## config.mk

```make
export PLATFORM = asap7
export DESIGN_NAME = pc_sequencer
export DESIGN_NICKNAME = d
export VERILOG_FILES = /design/src/rtl/pc_sequencer_pkg.sv /design/src/rtl/pc_sequencer_next_pc_mux.sv /design/src/rtl/pc_sequencer.sv
export SDC_FILE = /design/constraint.sdc
export NUM_CORES = 1
export LEC_CHECK = 0
export CELL_PAD_IN_SITES_DETAIL_PLACEMENT = 0
export CELL_PAD_IN_SITES_GLOBAL_PLACEMENT = 2
export CORE_AREA = 0.5 0.5 16.6 16.8
export CORNER = BC
export DETAILED_ROUTE_END_ITERATION = 8
export DIE_AREA = 0 0 17.1 17.3
export DONT_BUFFER_PORTS = 1
export PLACE_DENSITY = 0.72
export SYNTH_ARGS = -nofsm -noshare
export SYNTH_HDL_FRONTEND = slang
export SYNTH_HIERARCHICAL = 1
export SYNTH_MINIMUM_KEEP_SIZE = 0
export SYNTH_SLANG_ARGS = --single-unit
```

## constraint.sdc

```tcl
# times in ps, capacitances in fF
create_clock -name clk -period 330 [get_ports clk]
set_input_delay 33 -clock clk [delete_from_list [all_inputs] [get_ports clk]]
set_output_delay 33 -clock clk [all_outputs]
set_load 1 [all_outputs]
```

## src/rtl/pc_sequencer_pkg.sv

```systemverilog
// Shared definitions for the fetch-end program-counter sequencer.
// Holds the default widths and vectors, the FSM state type and the alignment helper.
package pc_sequencer_pkg;

    localparam int          PCSEQ_WORD_SIZE    = 32;
    localparam logic [31:0] PCSEQ_RESET_VECTOR = 32'h0000_0000;
    localparam logic [31:0] PCSEQ_TRAP_VECTOR  = 32'h0000_0100;

    typedef enum logic [1:0] {
        BOOT      = 2'd0,
        RUN       = 2'd1,
        TRAP_WAIT = 2'd2
    } pcseq_state_t;

    // Instruction fetches must be word aligned; only the two low bits matter.
    function automatic logic is_misaligned(input logic [1:0] addr_lsb);
        return addr_lsb != 2'b00;
    endfunction

endpackage

```

## src/rtl/pc_sequencer_next_pc_mux.sv

```systemverilog
// Combinational next-PC select: fixed priority jalr > jal > br > pc+4,
// plus a misalignment flag that is only raised for redirect targets.
module next_pc_mux
    import pc_sequencer_pkg::*;
#(
    parameter int WORD_SIZE = PCSEQ_WORD_SIZE
) (
    input  logic [WORD_SIZE-1:0] pc,
    input  logic                 jalr_taken,
    input  logic [WORD_SIZE-1:0] jalr_target,
    input  logic                 jal_taken,
    input  logic [WORD_SIZE-1:0] jal_target,
    input  logic                 br_taken,
    input  logic [WORD_SIZE-1:0] br_target,
    output logic [WORD_SIZE-1:0] next_pc,
    output logic                 redirect,
    output logic                 misaligned
);

    localparam logic [WORD_SIZE-1:0] PC_STEP = WORD_SIZE'(4);

    always_comb begin
        next_pc  = pc + PC_STEP;
        redirect = 1'b1;
        if (jalr_taken) begin
            next_pc = jalr_target;
        end else if (jal_taken) begin
            next_pc = jal_target;
        end else if (br_taken) begin
            next_pc = br_target;
        end else begin
            redirect = 1'b0;
        end
    end

    // The sequential path stays 4-aligned by construction, so it never traps.
    assign misaligned = redirect && is_misaligned(next_pc[1:0]);

endmodule

```

## src/rtl/pc_sequencer.sv

```systemverilog
// Program-counter register and boot/run/trap FSM at the fetch end of the core.
// Walks pc+4, takes redirects from the jump/branch adders and traps on misaligned targets.
module pc_sequencer
    import pc_sequencer_pkg::*;
#(
    parameter int                   WORD_SIZE    = PCSEQ_WORD_SIZE,
    parameter logic [WORD_SIZE-1:0] RESET_VECTOR = WORD_SIZE'(PCSEQ_RESET_VECTOR),
    parameter logic [WORD_SIZE-1:0] TRAP_VECTOR  = WORD_SIZE'(PCSEQ_TRAP_VECTOR)
) (
    input  logic                 clk,
    input  logic                 reset,
    input  logic                 stall,
    input  logic                 jalr_taken,
    input  logic [WORD_SIZE-1:0] jalr_target,
    input  logic                 jal_taken,
    input  logic [WORD_SIZE-1:0] jal_target,
    input  logic                 br_taken,
    input  logic [WORD_SIZE-1:0] br_target,
    input  logic                 trap_ack,
    output logic [WORD_SIZE-1:0] pc,
    output logic                 pc_valid,
    output logic [WORD_SIZE-1:0] link_addr,
    output logic                 trap,
    output logic [WORD_SIZE-1:0] trap_pc,
    output logic [15:0]          redirect_cnt,
    output pcseq_state_t         dbg_state
);

    localparam logic [1:0] ST_BOOT      = BOOT;
    localparam logic [1:0] ST_RUN       = RUN;
    localparam logic [1:0] ST_TRAP_WAIT = TRAP_WAIT;

    localparam logic [WORD_SIZE-1:0] PC_STEP = WORD_SIZE'(4);
    localparam logic [15:0]          CNT_MAX = 16'hFFFF;

    logic [1:0]           state;
    logic [WORD_SIZE-1:0] next_pc;
    logic                 redirect;
    logic                 misaligned;

    next_pc_mux #(
        .WORD_SIZE (WORD_SIZE)
    ) u_next_pc_mux (
        .pc          (pc),
        .jalr_taken  (jalr_taken),
        .jalr_target (jalr_target),
        .jal_taken   (jal_taken),
        .jal_target  (jal_target),
        .br_taken    (br_taken),
        .br_target   (br_target),
        .next_pc     (next_pc),
        .redirect    (redirect),
        .misaligned  (misaligned)
    );

    // pc_valid qualifies pc: the fetch stage may consume pc only in cycles where
    // pc_valid is 1; there is no back-pressure other than stall, which freezes pc.
    always_ff @(posedge clk or negedge reset) begin
        if (!reset) begin
            state        <= ST_BOOT;
            pc           <= RESET_VECTOR;
            pc_valid     <= 1'b0;
            trap         <= 1'b0;
            trap_pc      <= '0;
            redirect_cnt <= '0;
        end else begin
            case (state)
                ST_BOOT: begin
                    state    <= ST_RUN;
                    pc_valid <= 1'b1;
                end
                ST_RUN: begin
                    if (!stall) begin
                        if (misaligned) begin
                            trap     <= 1'b1;
                            trap_pc  <= next_pc;
                            pc_valid <= 1'b0;
                            state    <= ST_TRAP_WAIT;
                        end else begin
                            pc <= next_pc;
                            if (redirect && redirect_cnt != CNT_MAX) begin
                                redirect_cnt <= redirect_cnt + 16'd1;
                            end
                        end
                    end
                end
                ST_TRAP_WAIT: begin
                    // Stall is ignored here: the trap hand-off waits only for the control unit.
                    if (trap_ack) begin
                        pc       <= TRAP_VECTOR;
                        trap     <= 1'b0;
                        pc_valid <= 1'b1;
                        state    <= ST_RUN;
                    end
                end
                default: begin
                    state    <= ST_BOOT;
                    pc_valid <= 1'b0;
                    trap     <= 1'b0;
                end
            endcase
        end
    end

    assign link_addr = pc + PC_STEP;
    assign dbg_state = pcseq_state_t'(state);

endmodule
```

## asap7_excerpts/config.mk

```make
# From asap7/config.mk (excerpt)
# The design's config.mk overrides what is set with ?=.
export DONT_USE_CELLS          = *x1p*_ASAP7* *xp*_ASAP7*
export DONT_USE_CELLS          += SDF* ICG*
export MIN_ROUTING_LAYER       ?= M2
export MIN_CLK_ROUTING_LAYER   ?= M4
export MAX_ROUTING_LAYER       ?= M7
```

## asap7_excerpts/tech.lef

```lef
# From asap7/lef/asap7_tech_1x_201209.lef (excerpt)
LAYER M2
  TYPE ROUTING ;
  DIRECTION HORIZONTAL ;
  WIDTH 0.018 ;
  PITCH 0.045 0.036 ;
END M2
LAYER M3
  TYPE ROUTING ;
  DIRECTION VERTICAL ;
  PITCH 0.036 ;
  WIDTH 0.018 ;
END M3
LAYER M4
  TYPE ROUTING ;
  DIRECTION HORIZONTAL ;
  PITCH 0.048 ;
  WIDTH 0.024 ;
END M4
LAYER M5
  TYPE ROUTING ;
  DIRECTION VERTICAL ;
  PITCH 0.048 ;
  WIDTH 0.024 ;
END M5
LAYER M6
  TYPE ROUTING ;
  DIRECTION HORIZONTAL ;
  PITCH 0.064 ;
  WIDTH 0.032 ;
END M6
LAYER M7
  TYPE ROUTING ;
  DIRECTION VERTICAL ;
  PITCH 0.064 ;
  WIDTH 0.032 ;
  TYPE ROUTING ;
  DIRECTION VERTICAL ;
END M7
# From asap7/lef/asap7sc7p5t_28_R_1x_220121a.lef (excerpt)
SITE asap7sc7p5t
  CLASS CORE ;
  SIZE 0.054 BY 0.270 ;
END asap7sc7p5t
```

## asap7_excerpts/setRC.tcl

```tcl
# From asap7/setRC.tcl (excerpt)
# kohm/um and fF/um, for estimates until the routed wires are extracted.
set_layer_rc -layer M2 -resistance 4.62311E-02 -capacitance 1.84542E-01
set_layer_rc -layer M3 -resistance 3.63251E-02 -capacitance 1.53955E-01
set_layer_rc -layer M4 -resistance 2.03083E-02 -capacitance 1.89434E-01
set_layer_rc -layer M5 -resistance 1.93005E-02 -capacitance 1.71593E-01
set_layer_rc -layer M6 -resistance 1.18619E-02 -capacitance 1.76146E-01
set_layer_rc -layer M7 -resistance 1.25311E-02 -capacitance 1.47030E-01
set_wire_rc -signal -resistance 3.23151E-02 -capacitance 1.73323E-01
set_wire_rc -clock -resistance 5.13971E-02 -capacitance 1.44549E-01
```

## asap7_excerpts/cells.lib

```liberty
/* An excerpt, not the whole library; the values are those that the flow read. Cells: for some kinds
   of gate, the type with the most instances after synthesis of the first run. It also covers part
   of the worst setup path after synthesis of the first run. Some of that path's arcs have their
   delay table, with only the index points near the path's slews and loads. Where several tables fit
   an arc's edges, the slowest sets its delay; tables that set no delay on this path are left out.
   All files have the units and conditions of the first. Everything else is left out. */
/* asap7/lib/NLDM/asap7sc7p5t_AO_RVT_FF_nldm_211120.lib.gz */
library (asap7sc7p5t_AO_RVT_FF_nldm_211120) {
  delay_model : table_lookup;
  capacitive_load_unit (1,ff);
  leakage_power_unit : "1pW";
  time_unit : "1ps";
  voltage_unit : "1V";
  input_threshold_pct_fall : 50;
  input_threshold_pct_rise : 50;
  nom_temperature : 0;
  nom_voltage : 0.77;
  output_threshold_pct_fall : 50;
  output_threshold_pct_rise : 50;
  slew_lower_threshold_pct_fall : 10;
  slew_lower_threshold_pct_rise : 10;
  slew_upper_threshold_pct_fall : 90;
  slew_upper_threshold_pct_rise : 90;
  operating_conditions (PVT_0P77V_0C) {
    process : 1;
    temperature : 0;
    voltage : 0.77;
  }
  lu_table_template (delay_template_7x7_x1) {
    variable_1 : input_net_transition;
    variable_2 : total_output_net_capacitance;
  }
  cell (AO21x1_ASAP7_75t_R) {
    area : 0.08748;
    leakage_power () {
      value : 82.0151;
    }
    pin (Y) {
      direction : output;
      function : "(A1 * A2) + (B)";
      timing () {
        related_pin : "B";
        timing_sense : positive_unate;
        timing_type : combinational;
        when : "(!A1 * A2)";
        cell_fall (delay_template_7x7_x1) {
          index_1 ("5, 10");
          index_2 ("1.44, 2.88");
          values ( \
            "17.1689, 20.9613", \
            "18.2854, 22.0666" \
          );
        }
      }
    }
    pin (A1) {
      direction : input;
      capacitance : 0.620008;
    }
    pin (A2) {
      direction : input;
      capacitance : 0.634173;
    }
    pin (B) {
      direction : input;
      capacitance : 0.634463;
    }
  }
}
/* asap7/lib/NLDM/asap7sc7p5t_INVBUF_RVT_FF_nldm_220122.lib.gz */
library (asap7sc7p5t_INVBUF_RVT_FF_nldm_211120) {
  lu_table_template (delay_template_7x7_x1) {
    variable_1 : input_net_transition;
    variable_2 : total_output_net_capacitance;
  }
  cell (BUFx2_ASAP7_75t_R) {
    area : 0.0729;
    pin (Y) {
      direction : output;
      function : "A";
      timing () {
        related_pin : "A";
        timing_sense : positive_unate;
        timing_type : combinational;
        cell_rise (delay_template_7x7_x1) {
          index_1 ("5, 10");
          index_2 ("5.76, 11.52, 23.04");
          values ( \
            "19.2469, 27.0069, 42.2618", \
            "20.7855, 28.5441, 43.7948" \
          );
        }
      }
    }
    pin (A) {
      direction : input;
      capacitance : 0.577042;
    }
  }
  cell (INVx1_ASAP7_75t_R) {
    area : 0.04374;
    leakage_power () {
      value : 32.6162;
    }
    pin (Y) {
      direction : output;
      function : "!A";
    }
    pin (A) {
      direction : input;
      capacitance : 0.683716;
    }
  }
}
/* asap7/lib/NLDM/asap7sc7p5t_OA_RVT_FF_nldm_211120.lib.gz */
library (asap7sc7p5t_OA_RVT_FF_nldm_211120) {
  lu_table_template (delay_template_7x7_x1) {
    variable_1 : input_net_transition;
    variable_2 : total_output_net_capacitance;
  }
  cell (OA21x2_ASAP7_75t_R) {
    area : 0.10206;
    pin (Y) {
      direction : output;
      function : "(A1 * B) + (A2 * B)";
      timing () {
        related_pin : "A2";
        timing_sense : positive_unate;
        timing_type : combinational;
        cell_fall (delay_template_7x7_x1) {
          index_1 ("5, 10, 20");
          index_2 ("1.44, 2.88, 5.76");
          values ( \
            "16.8908, 19.3758, 23.4994", \
            "18.2879, 20.7219, 24.8418", \
            "21.2878, 23.7336, 27.8441" \
          );
        }
      }
    }
    pin (A1) {
      direction : input;
      capacitance : 0.618357;
    }
    pin (A2) {
      direction : input;
      capacitance : 0.64849;
    }
    pin (B) {
      direction : input;
      capacitance : 0.636321;
    }
  }
}
/* asap7/lib/NLDM/asap7sc7p5t_SIMPLE_RVT_FF_nldm_211120.lib.gz */
library (asap7sc7p5t_SIMPLE_RVT_FF_nldm_250407) {
  lu_table_template (delay_template_7x7) {
    variable_1 : input_net_transition;
    variable_2 : total_output_net_capacitance;
  }
  cell (AND5x1_ASAP7_75t_R) {
    area : 0.11664;
    pin (Y) {
      direction : output;
      function : "(A * B * C * D * E)";
      timing () {
        related_pin : "D";
        timing_sense : positive_unate;
        timing_type : combinational;
        cell_rise (delay_template_7x7) {
          index_1 ("20, 40");
          index_2 ("5.76, 11.52, 23.04");
          values ( \
            "45.0067, 60.9195, 91.405", \
            "47.126, 63.0928, 93.5832" \
          );
        }
      }
    }
    pin (A) {
      direction : input;
      capacitance : 0.565781;
    }
    pin (B) {
      direction : input;
      capacitance : 0.521039;
    }
    pin (C) {
      direction : input;
      capacitance : 0.519626;
    }
    pin (D) {
      direction : input;
      capacitance : 0.519304;
    }
    pin (E) {
      direction : input;
      capacitance : 0.560405;
    }
  }
  cell (NOR2x1_ASAP7_75t_R) {
    area : 0.08748;
    cell_leakage_power : 45.8729;
    leakage_power () {
      value : 45.8729;
    }
    pin (Y) {
      direction : output;
      function : "(!A * !B)";
    }
    pin (A) {
      direction : input;
      capacitance : 1.08944;
    }
    pin (B) {
      direction : input;
      capacitance : 1.10419;
    }
  }
  cell (NOR3x1_ASAP7_75t_R) {
    area : 0.16038;
    pin (Y) {
      direction : output;
      function : "(!A * !B * !C)";
      timing () {
        related_pin : "C";
        timing_sense : negative_unate;
        timing_type : combinational;
        cell_rise (delay_template_7x7) {
          index_1 ("5, 10, 20");
          index_2 ("2.88, 5.76, 11.52");
          values ( \
            "14.4252, 21.9326, 36.8885", \
            "15.6002, 23.1155, 38.0674", \
            "17.5203, 25.0658, 40.0496" \
          );
        }
      }
    }
    pin (A) {
      direction : input;
      capacitance : 1.43523;
    }
    pin (B) {
      direction : input;
      capacitance : 1.39649;
    }
    pin (C) {
      direction : input;
      capacitance : 1.3572;
    }
  }
  cell (XNOR2x2_ASAP7_75t_R) {
    area : 0.16038;
    pin (Y) {
      direction : output;
      function : "(A * B) + (!A * !B)";
      timing () {
        related_pin : "B";
        timing_sense : non_unate;
        timing_type : combinational;
        cell_rise (delay_template_7x7) {
          index_1 ("10, 20, 40");
          index_2 ("1.44, 2.88, 5.76");
          values ( \
            "21.748, 24.0141, 28.081", \
            "24.3823, 26.647, 30.717", \
            "27.984, 30.251, 34.3231" \
          );
        }
      }
    }
    pin (A) {
      direction : input;
      capacitance : 1.08224;
    }
    pin (B) {
      direction : input;
      capacitance : 1.01434;
    }
  }
}
/* asap7/lib/NLDM/asap7sc7p5t_SEQ_RVT_FF_nldm_220123.lib */
library (asap7sc7p5t_SEQ_RVT_FF_nldm_220123) {
  cell (DFFASRHQNx1_ASAP7_75t_R) {
    area : 0.37908;
    leakage_power () {
      value : 190.671;
    }
    pin (QN) {
      direction : output;
      function : "IQN";
    }
    pin (CLK) {
      direction : input;
      capacitance : 0.503152;
    }
    pin (D) {
      direction : input;
      capacitance : 0.623429;
    }
    pin (RESETN) {
      direction : input;
      capacitance : 0.802909;
    }
    pin (SETN) {
      direction : input;
      capacitance : 1.16446;
    }
    ff (IQN,IQNN) {
      clear : "!SETN";
      clocked_on : "CLK";
      next_state : "!D";
      preset : "!RESETN";
    }
  }
}
```

The excerpt's cells in the synthesized netlist of the first run
cells by type
  cell type         count  area (µm²)
  INVx1             102    4.461
  DFFASRHQNx1       83     31.464
  AO21x1            67     5.861
  NOR2x1            45     3.937
  BUFx2             37     2.697
  XNOR2x2           31     4.972
  OA21x2            28     2.858
  AND5x1            12     1.400
  NOR3x1            4      0.642
  other types (25)  267    30.254
  all cells         676    88.544

Slew, load and delay along the worst setup path after synthesis of the first run
OpenSTA, ideal clock, no wires.

start of the path
  path type = input to register
  input arrival = 33.0 ps

arc by arc
  cell type  pins     transitions   slew at the input (ps)  fanout  load capacitance (fF)  cell delay (ps)  output arrival (ps)
  BUFx2      A to Y   rise to rise  0.0                     9       5.95                   18.0             51.0
  INVx1      A to Y   rise to fall  20.5                    10      4.67                   18.8             69.7
  OA211x2    C to Y   fall to fall  26.3                    1       0.63                   32.5             102.3
  AO21x1     B to Y   fall to fall  9.3                     3       1.73                   18.9             121.1
  OA21x2     A2 to Y  fall to fall  12.0                    3       2.57                   20.8             142.0
  NOR3x1     C to Y   fall to rise  10.9                    9       5.68                   23.1             165.0
  AND4x1     C to Y   rise to rise  42.8                    5       2.97                   34.0             199.1
  AND5x1     D to Y   rise to rise  24.1                    1       1.01                   32.3             231.4
  XNOR2x2    B to Y   rise to rise  14.3                    1       0.62                   21.6             253.0

at the end point
  arrival = 253.0 ps
  data required time = 315.3 ps
  slack = 62.3 ps

==> results of run 1 <==
==> cells in the final DEF, fill, tap and decap left out, drive strengths merged, types with 8 or more instances in the layout <==
cell and count:
AO21 67, OR2 10, XOR2 16, AND3 23
OA21 28, OAI21 8, BUF 44, AO221 8
AND5 15, OR3 35, OR4 16, AND4 23
TIEHI 83, INV 106, AND2 19, AOI21 12
AO32 33, NOR2 45, DFFASRHQN 83, XNOR2 36
OA211 18
==> state kept, by name, indices dropped and copies added, names as in the netlist <==
name,cells
pc,32
redirect_cnt,16
dbg_state,2
trap,1
trap_pc,32
==> routing by layer <==
layer / GRT usage (%) / vias up / part of all wire, %
M7: 0 / - / 0
M6: 0 / 0 / 0
M5: 4.11 / 0 / 6.1
M4: 3.94 / 139 / 11
M3: 19.2 / 564 / 45
M2: 23.8 / 3979 / 38
M1: - / 2470 / -
==> critical path, cell delays in order (launching register included) <==
cell and delay (ps):
DFFASRHQNx1_ASAP7_75t_R 58, OR5x1_ASAP7_75t_R 54, OR4x2_ASAP7_75t_R 55, OR3x1_ASAP7_75t_R 33, OA211x2_ASAP7_75t_R 29
==> area by class of cell <==
class                      count  area, sq um
tap                          120         3.50
multi-input combinational    445         49.0
clock buffer                   9        0.919
inverter                     102         4.46
tie                           83         3.63
fill                        1318          163
timing repair buffer          35         2.93
sequential                    83         31.5
clock inverter                 7         1.33
==> how the worst min path moves through the flow <==
stage / start / cells past startpoint / slack (ps) / end
after CTS: jalr_taken / 2 / 0.05 / trap_pc[0]
after global placement: reset / 0 / 24 / pc[8]
after detailed placement: reset / 0 / 24 / trap_pc[19]
after floorplan: reset / 0 / 16 / dbg_state[0]
final: jal_target[16] / 2 / 2 / trap_pc[16]
after global routing: jalr_target[7] / 2 / 0.04 / trap_pc[7]
==> power by group through the flow <==
stage / Combinational, mW / Clock (mW) / Sequential (mW)
3_5_place_dp: 0.988 / 0 / 0.816
2_1_floorplan: 0.891 / 0 / 0.788
5_1_grt: 1.05 / 0.259 / 0.817
6_report: 1.00 / 0.243 / 0.804
3_3_place_gp: 0.983 / 0 / 0.814
4_1_cts: 1.01 / 0.247 / 0.804
==> timing repair <==
item | 4_1_cts | 5_1_grt
hold endpoints to repair | 103 | 7
hold buffers | 19 | 5
setup endpoints to repair | 0 | 2
==> cells by family after synthesis <==
logic type,Yosys count,synth area share (%)
buffers and inverters,147,9.14
DFF,83,35.5
other,1,0.0494
and+or+nand+nor,205,22.7
xor gates and xnor gates,52,9.52
AOI/OAI and AO/OA,188,23.0
==> per-stage QoR <==
| stage | hold slack, ps | utilization, % | setup WS (ps) |
|---|---|---|---|
| after floorplan | 16.1 | - | 62.3 |
| after global placement | 24.0 | 35.8 | 49.2 |
| after detailed placement | 24.0 | 35.8 | 48.5 |
| after CTS | 0.0456 | 37.3 | 2.77 |
| after global routing | 0.0421 | 37.4 | 3.75 |
| final | 2.41 | 37.4 | 13.0 |
==> flow_results.org, run 1 <==
** Status
- The run finished with clean final reports.

** STA
- The routed design could run at a clock period as short as around 320 ps.
- Unrepaired setup endpoints after global routing :: no
- At the pin with the least slew margin, the transition time is approximately 180 ps.
- The clock arrives with ~4.7 ps of skew.
- Timing would allow up to approximately 3200 MHz.
- Relative slew slack :: ~42%
- The worst path uses slightly below 100% of the clock period.
- Setup violations remaining at the end of the flow were counted as 0.
- After routing, the total negative slack on setup checks comes to 0 ps.
- Final hold vios :: 0
- Number of pins with negative max-slew slack in the final report :: 0

** Worst setup path
- Critical path data required time :: a little under 300 ps
- Reg-to-reg critical path endpoint :: pc[2]
- Source of the critical timing path :: pc[2]
- Flop-to-flop setup slack :: 41 ps
- Endpoint kind of the worst setup timing path :: output port
- Setup crit start kind :: flip-flop
- For the worst setup path, the data arrival time is 284 ps.
- The critical path ends at link_addr[26].
- The worst register-to-register path begins at pc[0].
- The number of cells on the worst reg-to-reg path is 10.
- In this run the worst path has a maximum fanout of 10.
- Start-to-end type of the worst setup path :: reg -> out

** Route
- DRC violations left :: 0
- Wl on M2 :: about 1000 um
- The count of nets left with antenna violations once routing finished came out at 0.
- Number of detailed-route iterations in the first pass :: 4
- Drt via density :: approximately 8
- Length of routed M3 wiring :: ~1.2 mm
- Dividing the detail-routed wire length by the instance count gives between 2 and 3 um.
- The detailed router placed slightly above 7000 vias in this run.
- Summed over all nets, wire length on M4 after detailed routing comes to 282 um.
- Detailed Route WL :: around 2.6 mm
- For this block, the initial DRC count from the detailed router was around 180.

** Layout
- The net count of the finished layout is 862.
- Antenna diode count :: 0
- The post-route netlist has around 24% of its cells at a drive strength greater than 1.
- Design Area, Final :: 97.2 sq um
- Final std cells w/o fill :: roughly 880
- Synthesis-to-layout area growth :: 9.78%

** Floorplanning
- Starting density of the core :: 34.1%
- Pin placement for this block handled roughly 220 I/O pins.
- The die covers a little under 300 sq um.
- In this run the core area contains 60 standard-cell rows.
- Die height :: approximately 17 um
- Core region area :: around 260 sq um
- Measured along the x axis, the die boundary spans around 17 um.

** Power and ir drop
- Total power :: 2.05 mW
- Per report_power, the sequential group accounts for about two fifths of the total.
- For this design the total switching power over the nets is roughly 900 uW.
- Combinational logic is responsible for roughly half of the overall power.
- Worst ir drop on vdd :: roughly 4700 uV
- In this run the static leakage power is about 47 nW.
- Internal :: around 1.2 mW
- Net switching is ~43% of the power.
- Part of the total power dissipated in the clock network :: 11.9%
- For this design the ratio of total power to cell area is between 20000 and 25000 nW/um^2.

** Logic synthesis
- The cell area that synthesis handed to floorplanning was a little under 90 sq um.
- The average instance in the mapped netlist occupies about 0.13 sq um.
- The Yosys step of the flow raised 33 warnings.
- Dominant cell by count in the synthesized netlist :: INVx1_ASAP7_75t_R
- Leading register cell type out of synthesis :: DFFASRHQNx1_ASAP7_75t_R
- Top cells by area in the synthesized netlist :: DFFASRHQNx1_ASAP7_75t_R 36%, AO21x1_ASAP7_75t_R 6.6%, XNOR2x2_ASAP7_75t_R 5.6%
- In the synthesized netlist, the number of instances is 676.
- For this run, asynchronously set or reset flops after synthesis account for 100%.
- Counting instances in the post-synthesis netlist gives the leading cell types as 102 x INVx1_ASAP7_75t_R, 83 x DFFASRHQNx1_ASAP7_75t_R, 67 x AO21x1_ASAP7_75t_R.
- The synthesized design devotes to its leading area cell type 35.5% of total area.
- Of all cell types, the one taking the most synthesized area is DFFASRHQNx1_ASAP7_75t_R.
- After synthesis, flip-flops and latches occupy roughly 36% of the total area.
- Unique cell type count in the Yosys netlist :: 34
- After synthesis the netlist holds a flip-flop and latch count of a little over 80.

** Global route
- For this run, the total global-route usage over all layers was measured as roughly 10%.
- Summed over all layers, the global routing overflow is 0.
- The via count of the first global-routing pass is roughly 6600.
- Wire length of the first global-routing pass :: about 3.8 mm
- Entering global routing, the biggest net connects 84 pins.

** Placement
- Port buffer count :: 0
- Counting tap cells, the placed design contains a total of about 840 instances.
- Once placement finished, the instance area stood at approximately 93 sq um.
- The congestion estimate from routability-driven global placement came to 0.553.
- HPWL after DPL :: between 1.5 and 2 mm

** Clock network
- Counting the buffers created by CTS gives 9.
- The H-tree was split into 3 levels.
- The cell sitting at the root of the clock tree is a BUFx4_ASAP7_75t_R.
- Clock tree from TritonCTS :: built
- Clock tree synthesis found a total of 83 sinks.
- Insertion delay to the later sink of the worst-skew pair :: about 52 ps
- The number of setup buffers added after CTS is 0.
- The clock passes through at most 2 buffers.
- After clock tree synthesis, the clock-pin slew on the worst setup and hold paths is ~22 ps.

** Flow run
- Number of maximum-capacitance violations :: 0

** Hold path
- Hold crit path type :: in -> reg
(Power assumes the default switching activity.)
==> run 2: changes to the inputs <==
--- a/config.mk
+++ b/config.mk
@@ -7,12 +7,12 @@
 export LEC_CHECK = 0
 export CELL_PAD_IN_SITES_DETAIL_PLACEMENT = 0
 export CELL_PAD_IN_SITES_GLOBAL_PLACEMENT = 2
-export CORE_AREA = 0.5 0.5 16.6 16.8
+export CORE_AREA = 0.5 0.5 19.5 19.7
 export CORNER = BC
 export DETAILED_ROUTE_END_ITERATION = 8
-export DIE_AREA = 0 0 17.1 17.3
+export DIE_AREA = 0 0 20 20.2
 export DONT_BUFFER_PORTS = 1
-export PLACE_DENSITY = 0.72
+export PLACE_DENSITY = 0.55
 export SYNTH_ARGS = -nofsm -noshare
 export SYNTH_HDL_FRONTEND = slang
 export SYNTH_HIERARCHICAL = 1
==> flow_results.org, run 2 (same netlist as run 1, synthesis figures left out) <==
** Global route
- Pin count of the biggest net entering global routing :: 84
- Global-route total usage across every layer :: 8.66%
- Final global-route overflow total :: 0
- The first global-routing pass estimated 4.21 mm of wire.
- The via count of the first global-routing pass is approximately 6500.

** Layout
- Final std cells w/o fill :: about 910
- The post-route netlist has 24.6% of its cells at a drive strength greater than 1.
- Synthesis-to-layout area growth :: 10.4%
- Fin nets :: ~870
- Design Area, Final :: between 90 and 100 sq um
- Cells fill between 20% and 30% of the core in the end.
- Most common library cell in the layout ignoring fill and taps :: INVx1_ASAP7_75t_R
- Registers with the most flip-flops :: pc (32), trap_pc (32), redirect_cnt (16)
- Antenna diode count :: 0
- The layout has 1702 filler cells.
- In the layout the commonest cells are 102 x INVx1_ASAP7_75t_R, 83 x DFFASRHQNx1_ASAP7_75t_R, 83 x TIEHIx1_ASAP7_75t_R.

** Power and ir drop
- Worst ir drop on vdd :: between 3000 and 4000 uV
- Pwr dens :: approximately 21000 nW/um^2
- Leakage power figure :: approximately 47 nW

** Floorplanning
- In this run the horizontal extent of the chip is 20 um.
- Starting density of the core :: 24.7%
- In this run the count of I/O pins placed on the die edge is 219.
- In this run the vertical extent of the chip is between 20 and 25 um.
- Core region area :: 358 sq um
- Standard-cell row count :: 70
- The die covers roughly 400 sq um.

** STA
- Final-layout worst hold slack :: approximately 3.7 ps
- Timing-limited maximum frequency :: 3220 MHz
- Relative slew slack :: 32.5%
- Across the routed clock network, the largest skew measured is about 4.2 ps.
- Setup violations remaining at the end of the flow were counted as 0.
- For the pin with the worst max-slew slack, the measured transition is about 220 ps.
- In the finished design, the share of the clock period the worst path needs comes to a little over nine tenths.
- Setup repair after global routing left no endpoint under its margin.
- Number of pins with negative max-slew slack in the final report :: 0
- The final hold violation count came to 0.
- Setup total negative slack on the finished layout was measured at 0 ps.
- Final critical-path required period :: between 300 and 400 ps

** Worst setup path
- Crit-path leading delay family :: simple AND/OR/NAND/NOR gates
- The number of buffers and inverters on the critical path is 0.
- Setup crit start kind :: flip-flop
- In this run the register-to-register setup slack is approximately 44 ps.
- Critical-path cell with the highest stage delay :: DFFASRHQNx1_ASAP7_75t_R
- Cell-by-cell listing of the critical path :: OR5x1 -> OR4x2 -> OR3x1 -> OA211x2
- Peak per-stage delay on the critical path :: between 50 and 60 ps
- Start-to-end type of the worst setup path :: reg -> out
- Worst Path Arrival :: about 280 ps
- STA classifies the critical path endpoint as an output port.
- STA puts the critical path data required time at ~300 ps.
- Along the worst path, the maximum fanout reaches 10.

** Clock network
- Counting along the longest clock path gives a buffer depth of 2.
- Number of sinks handled by clock tree synthesis :: 83
- CTS built an H-tree with a depth of 3.
- Clock latency on the worst-skew pair, taken at its later pin, is 50 ps.
- Clock tree synthesis selected as its root buffer the cell BUFx4_ASAP7_75t_R.
- Buffers added to address setup during post-CTS repair amount to 0.
- Clock slew at the register clock pins of the worst setup and hold paths :: 21 ps
- Clock tree from TritonCTS :: built
- Number of buffers created by CTS :: 9

** Route
- After the first detailed-routing iteration, the DRC count stood at 162.
- In the routed design, unresolved DRC markers number 0.
- Number of detailed-route iterations in the first pass :: 4
- Dividing the detail-routed wire length by the instance count gives roughly 3.2 um.
- Remaining antenna violation count after routing :: 0
- In the routed layout, each cell is associated on average with a via count of approximately 8.
- The final route contains 7203 vias.
- Detailed Route WL :: between 2 and 3 mm

** Hold path
- Hold crit path type :: in -> reg

** Flow run
- Number of maximum-capacitance violations :: 0

** Placement
- The placed instances occupy a cell area of roughly 94 sq um.
- Port buffer count :: 0
- The congestion estimate from routability-driven global placement came to about 0.56.
- HPWL after DPL :: 2.20 mm
- Including well taps, the total number of placed cells is about 870.

** Status
- Run status :: finished clean
## run 2: timing repair
action                                  CTS  global route
endpoints found under the setup margin    0             2
hold endpoints to repair                112             4
hold buffers                             24             4
## run 2: area by class of cell
cell class                      instances  area [sq um]  area share, %
Multi-Input combinational cell        445          49.0           50.1
Inverter                              102          4.46           4.57
Tap cell                              140          4.08           4.18
Timing Repair Buffer                   40          3.25           3.33
Tie cell                               83          3.63           3.71
Clock buffer                           11          1.39           1.42
Clock inverter                          5         0.481          0.492
Sequential cell                        83          31.5           32.2
## run 2: per-stage QoR
stage                     worst slack, ps  total power, mW
final                                19.9             2.09
after global routing                 6.85             2.19
after CTS                            5.38             2.12
after detailed placement             54.2             1.83
after global placement               51.6             1.83
after floorplan                      62.3             1.68
## run 2: path summary, 6_finish.rpt
check                                    start               end  depth (start not counted)
min in group asynchronous                reset       trap_pc[15]                          3
worst min register to register           pc[8]             pc[8]                          1
worst max register to register           pc[1]            pc[26]                          9
worst min-delay path            jalr_target[7]        trap_pc[7]                          2
max in group asynchronous                reset  redirect_cnt[11]                          3
worst max-delay path                     pc[2]     link_addr[26]                          4
## run 2: report_power, final
group	leakage [nW]	internal (mW)	switching (mW)	total, mW
Sequential	9.53	0.628	0.176	0.804
Combinational	36.3	0.466	0.555	1.02
Clock	1.52	0.117	0.151	0.269
Total	47.4	1.21	0.882	2.09
## run 2: routing by layer
| layer | track usage, % | vias to the layer above | routed length, um |
|---|---|---|---|
| M1 | - | 2482 | - |
| M2 | 19.9 | 4068 | 1180 |
| M3 | 16.2 | 528 | 1330 |
| M4 | 3.35 | 123 | 273 |
| M5 | 3.20 | 2 | 163 |
| M6 | 0 | 0 | 0 |
| M7 | 0 | - | 0 |
==> run 3: changes to the inputs <==
--- a/config.mk
+++ b/config.mk
@@ -12,7 +12,8 @@
 export DETAILED_ROUTE_END_ITERATION = 8
 export DIE_AREA = 0 0 20 20.2
 export DONT_BUFFER_PORTS = 1
-export PLACE_DENSITY = 0.55
+export PLACE_DENSITY_LB_ADDON = 0.3
+export SETUP_SLACK_MARGIN = 50.0
 export SYNTH_ARGS = -nofsm -noshare
 export SYNTH_HDL_FRONTEND = slang
 export SYNTH_HIERARCHICAL = 1
==> flow_results.org, run 3 (same netlist as run 1, synthesis figures left out) <==
** Floorplanning
- Standard-cell row count :: 70
- Die height :: a little over 20 um
- Horiz. Die Dim :: 20 um
- Core region area :: between 300 and 400 sq um
- Top-level I/O count :: roughly 220
- Starting density of the core :: 24.7%
- The floorplan step defined a die boundary enclosing roughly 400 sq um.

** Placement
- Input and output buffers added on the ports amount to 0.
- HPWL after DPL :: approximately 2.2 mm
- The congestion estimate from routability-driven global placement came to 0.560.

** STA
- Least-Margin Pin Slew :: around 180 ps
- Setup violations remaining at the end of the flow were counted as 0.
- Final hold vios :: 0
- Part of the cycle the worst path needs :: approximately nine tenths
- Across the routed clock network, the largest skew measured is 4.41 ps.
- For this run, the top clock speed supported by timing is 3440 MHz.
- After routing, the total negative slack on setup checks comes to 0 ps.
- Relative slew slack :: roughly 45%
- Final-layout worst hold slack :: about 4.2 ps
- The worst path needs roughly 290 ps of the cycle, external delays included.
- Setup repair after global routing could not meet its margin everywhere.
- The number of max-slew violations in the final report is 0.

** Power and ir drop
- Summed over all cells, the static leakage comes to about 50 nW.
- Power spread over the standard cell area amounts to between 20000 and 25000 nW/um^2.
- Worst ir drop on vdd :: between 3000 and 4000 uV

** Layout
- Fill cells in the final layout number 1727.
- Measured on the finished design, the core utilization comes to between 20% and 30%.
- The library cells used most frequently in the layout, excluding fill and tap cells, are 102 x INVx1_ASAP7_75t_R, 83 x DFFASRHQNx1_ASAP7_75t_R, 83 x TIEHIx1_ASAP7_75t_R.
- The number of antenna diodes in the final layout is 0.
- In the final layout, the share of cells above drive strength 1 is 26.6%.
- Synthesis-to-layout area growth :: 12.9%
- Most common library cell in the layout ignoring fill and taps :: INVx1_ASAP7_75t_R
- In the final layout, the registers with the most flip-flops are pc (32), trap_pc (32), redirect_cnt (16).
- After the last flow step, the layout net total stands at about 890.

** Route
- Dividing the detail-routed wire length by the instance count gives 3.17 um.
- Detailed Route WL :: between 2 and 3 mm
- Detailed Route Iter0 Violations :: 164
- DRC violations left :: 0
- Drt via density :: about 7.8
- Number of detailed-route iterations in the first pass :: 4
- Remaining antenna violation count after routing :: 0
- Detailed routing inserted a total of around 7200 vias.

** Global route
- Pin count of the biggest net entering global routing :: between 80 and 90
- The first global-routing pass estimated about 4.2 mm of wire.
- After global routing the overflow that remains totals 0.
- Global-route total usage across every layer :: 8.65%
- Number of global-route vias before repair :: about 6600

** Hold path
- Hold crit path type :: in -> reg

** Worst setup path
- Cell-by-cell listing of the critical path :: OR4x1 -> OR4x2 -> OR3x1 -> OA211x2
- Start-to-end type of the worst setup path :: reg -> out
- Setup crit start kind :: flip-flop
- Maximum fanout along the worst path :: 6
- R2R cell count :: 7
- Across all register-to-register paths, the minimum setup slack is around 47 ps.
- Tracing the worst setup path back leads to its startpoint at pc[10].
- The largest individual stage delay along the critical path comes from the cell DFFASRHQNx1_ASAP7_75t_R.
- End point of the critical path :: link_addr[26]
- The startpoint identified for the worst register-to-register timing path is pc[2].
- Reg-to-reg critical path endpoint :: pc[19]
- Worst Path Arrival :: 258 ps
- The worst setup path is captured at an output port.
- Critical path data required time :: roughly 300 ps
- For this run, the slowest stage of the critical path takes ~57 ps.

** Clock network
- The later pin in the worst-skew pair is clocked with a latency of 52 ps.
- Number of buffers created by CTS :: 9
- Counting every sink on the clock net gives between 80 and 90.
- Clock slew at the register clock pins of the worst setup and hold paths :: 22 ps
- Maximum number of buffers from clock root to sink :: 2
- Root buffer cell :: BUFx4_ASAP7_75t_R
- # H-tree levels :: 3
- TritonCTS built the clock tree.

** Status
- The flow ran to the end, and the final reports show no timing, DRC or antenna violations.

** Flow run
- Number of maximum-capacitance violations :: 0
-- run 3: layout make-up --
type / instances / area, sq um / area share, %
multi-input cells: 446 / 49.2 / 49.2
clock inverters: 7 / 1.34 / 1.34
flip-flops and latches: 83 / 31.5 / 31.5
tie cells: 83 / 3.63 / 3.63
clock buffers: 9 / 0.919 / 0.919
repair buffers: 57 / 4.87 / 4.87
well taps: 140 / 4.08 / 4.08
inverters: 102 / 4.46 / 4.46
-- run 3: where the power goes --
| group | switching (mW) | total (mW) | internal (mW) |
|---|---|---|---|
| Sequential | 0.175 | 0.802 | 0.627 |
| Clock | 0.165 | 0.249 | 0.0836 |
| Combinational | 0.557 | 1.04 | 0.479 |
| Total | 0.897 | 2.09 | 1.19 |
-- run 3: metal layers --
| metal | vias up | routed length [um] | track usage [%] |
|---|---|---|---|
| M4 | 133 | 243 | 3.13 |
| M5 | 2 | 157 | 3.18 |
| M7 | - | 0 | 0 |
| M6 | 2 | 0 | 0 |
| M1 | 2520 | - | - |
| M2 | 4079 | 1210 | 20.0 |
| M3 | 452 | 1330 | 16.2 |
-- run 3: stage by stage --
stage                     total power, mW  setup WS (ps)  instance area, sq um  instances
after detailed placement             1.83           46.5                  93.9        867
final                                2.09           39.5                   100        927
after CTS                            2.10           34.1                  99.3        920
after floorplan                      1.68           62.3                  92.1        758
after global routing                 2.18           29.3                   100        927
after global placement               1.83           45.6                  93.9        867
-- run 3: worst min path at each step --
stage,depth (start not counted),from,slack [ps],end
5_1_grt,2,jalr_target[19],0.3,trap_pc[19]
3_5_place_dp,0,reset,26,trap_pc[22]
2_1_floorplan,0,reset,16,dbg_state[0]
4_1_cts,2,jalr_target[14],0.3,trap_pc[14]
3_3_place_gp,0,reset,25,trap_pc[22]
6_report,2,jalr_target[19],4,trap_pc[19]
-- run 3: worst max-delay path, delay by kind of cell (launching register included) --
kind               cells  cell delay, ps
DFF                    1              57
AOI/OAI and AO/OA      1              29
and+or+nand+nor        3             118
-- run 3: repair_timing --
action,CTS,global route
endpoints found under the hold margin,117,5
pin swaps,15,5
hold buffers,28,3
gates cloned,1,0
endpoints found under the setup margin,21,45
setup buffers,8,4
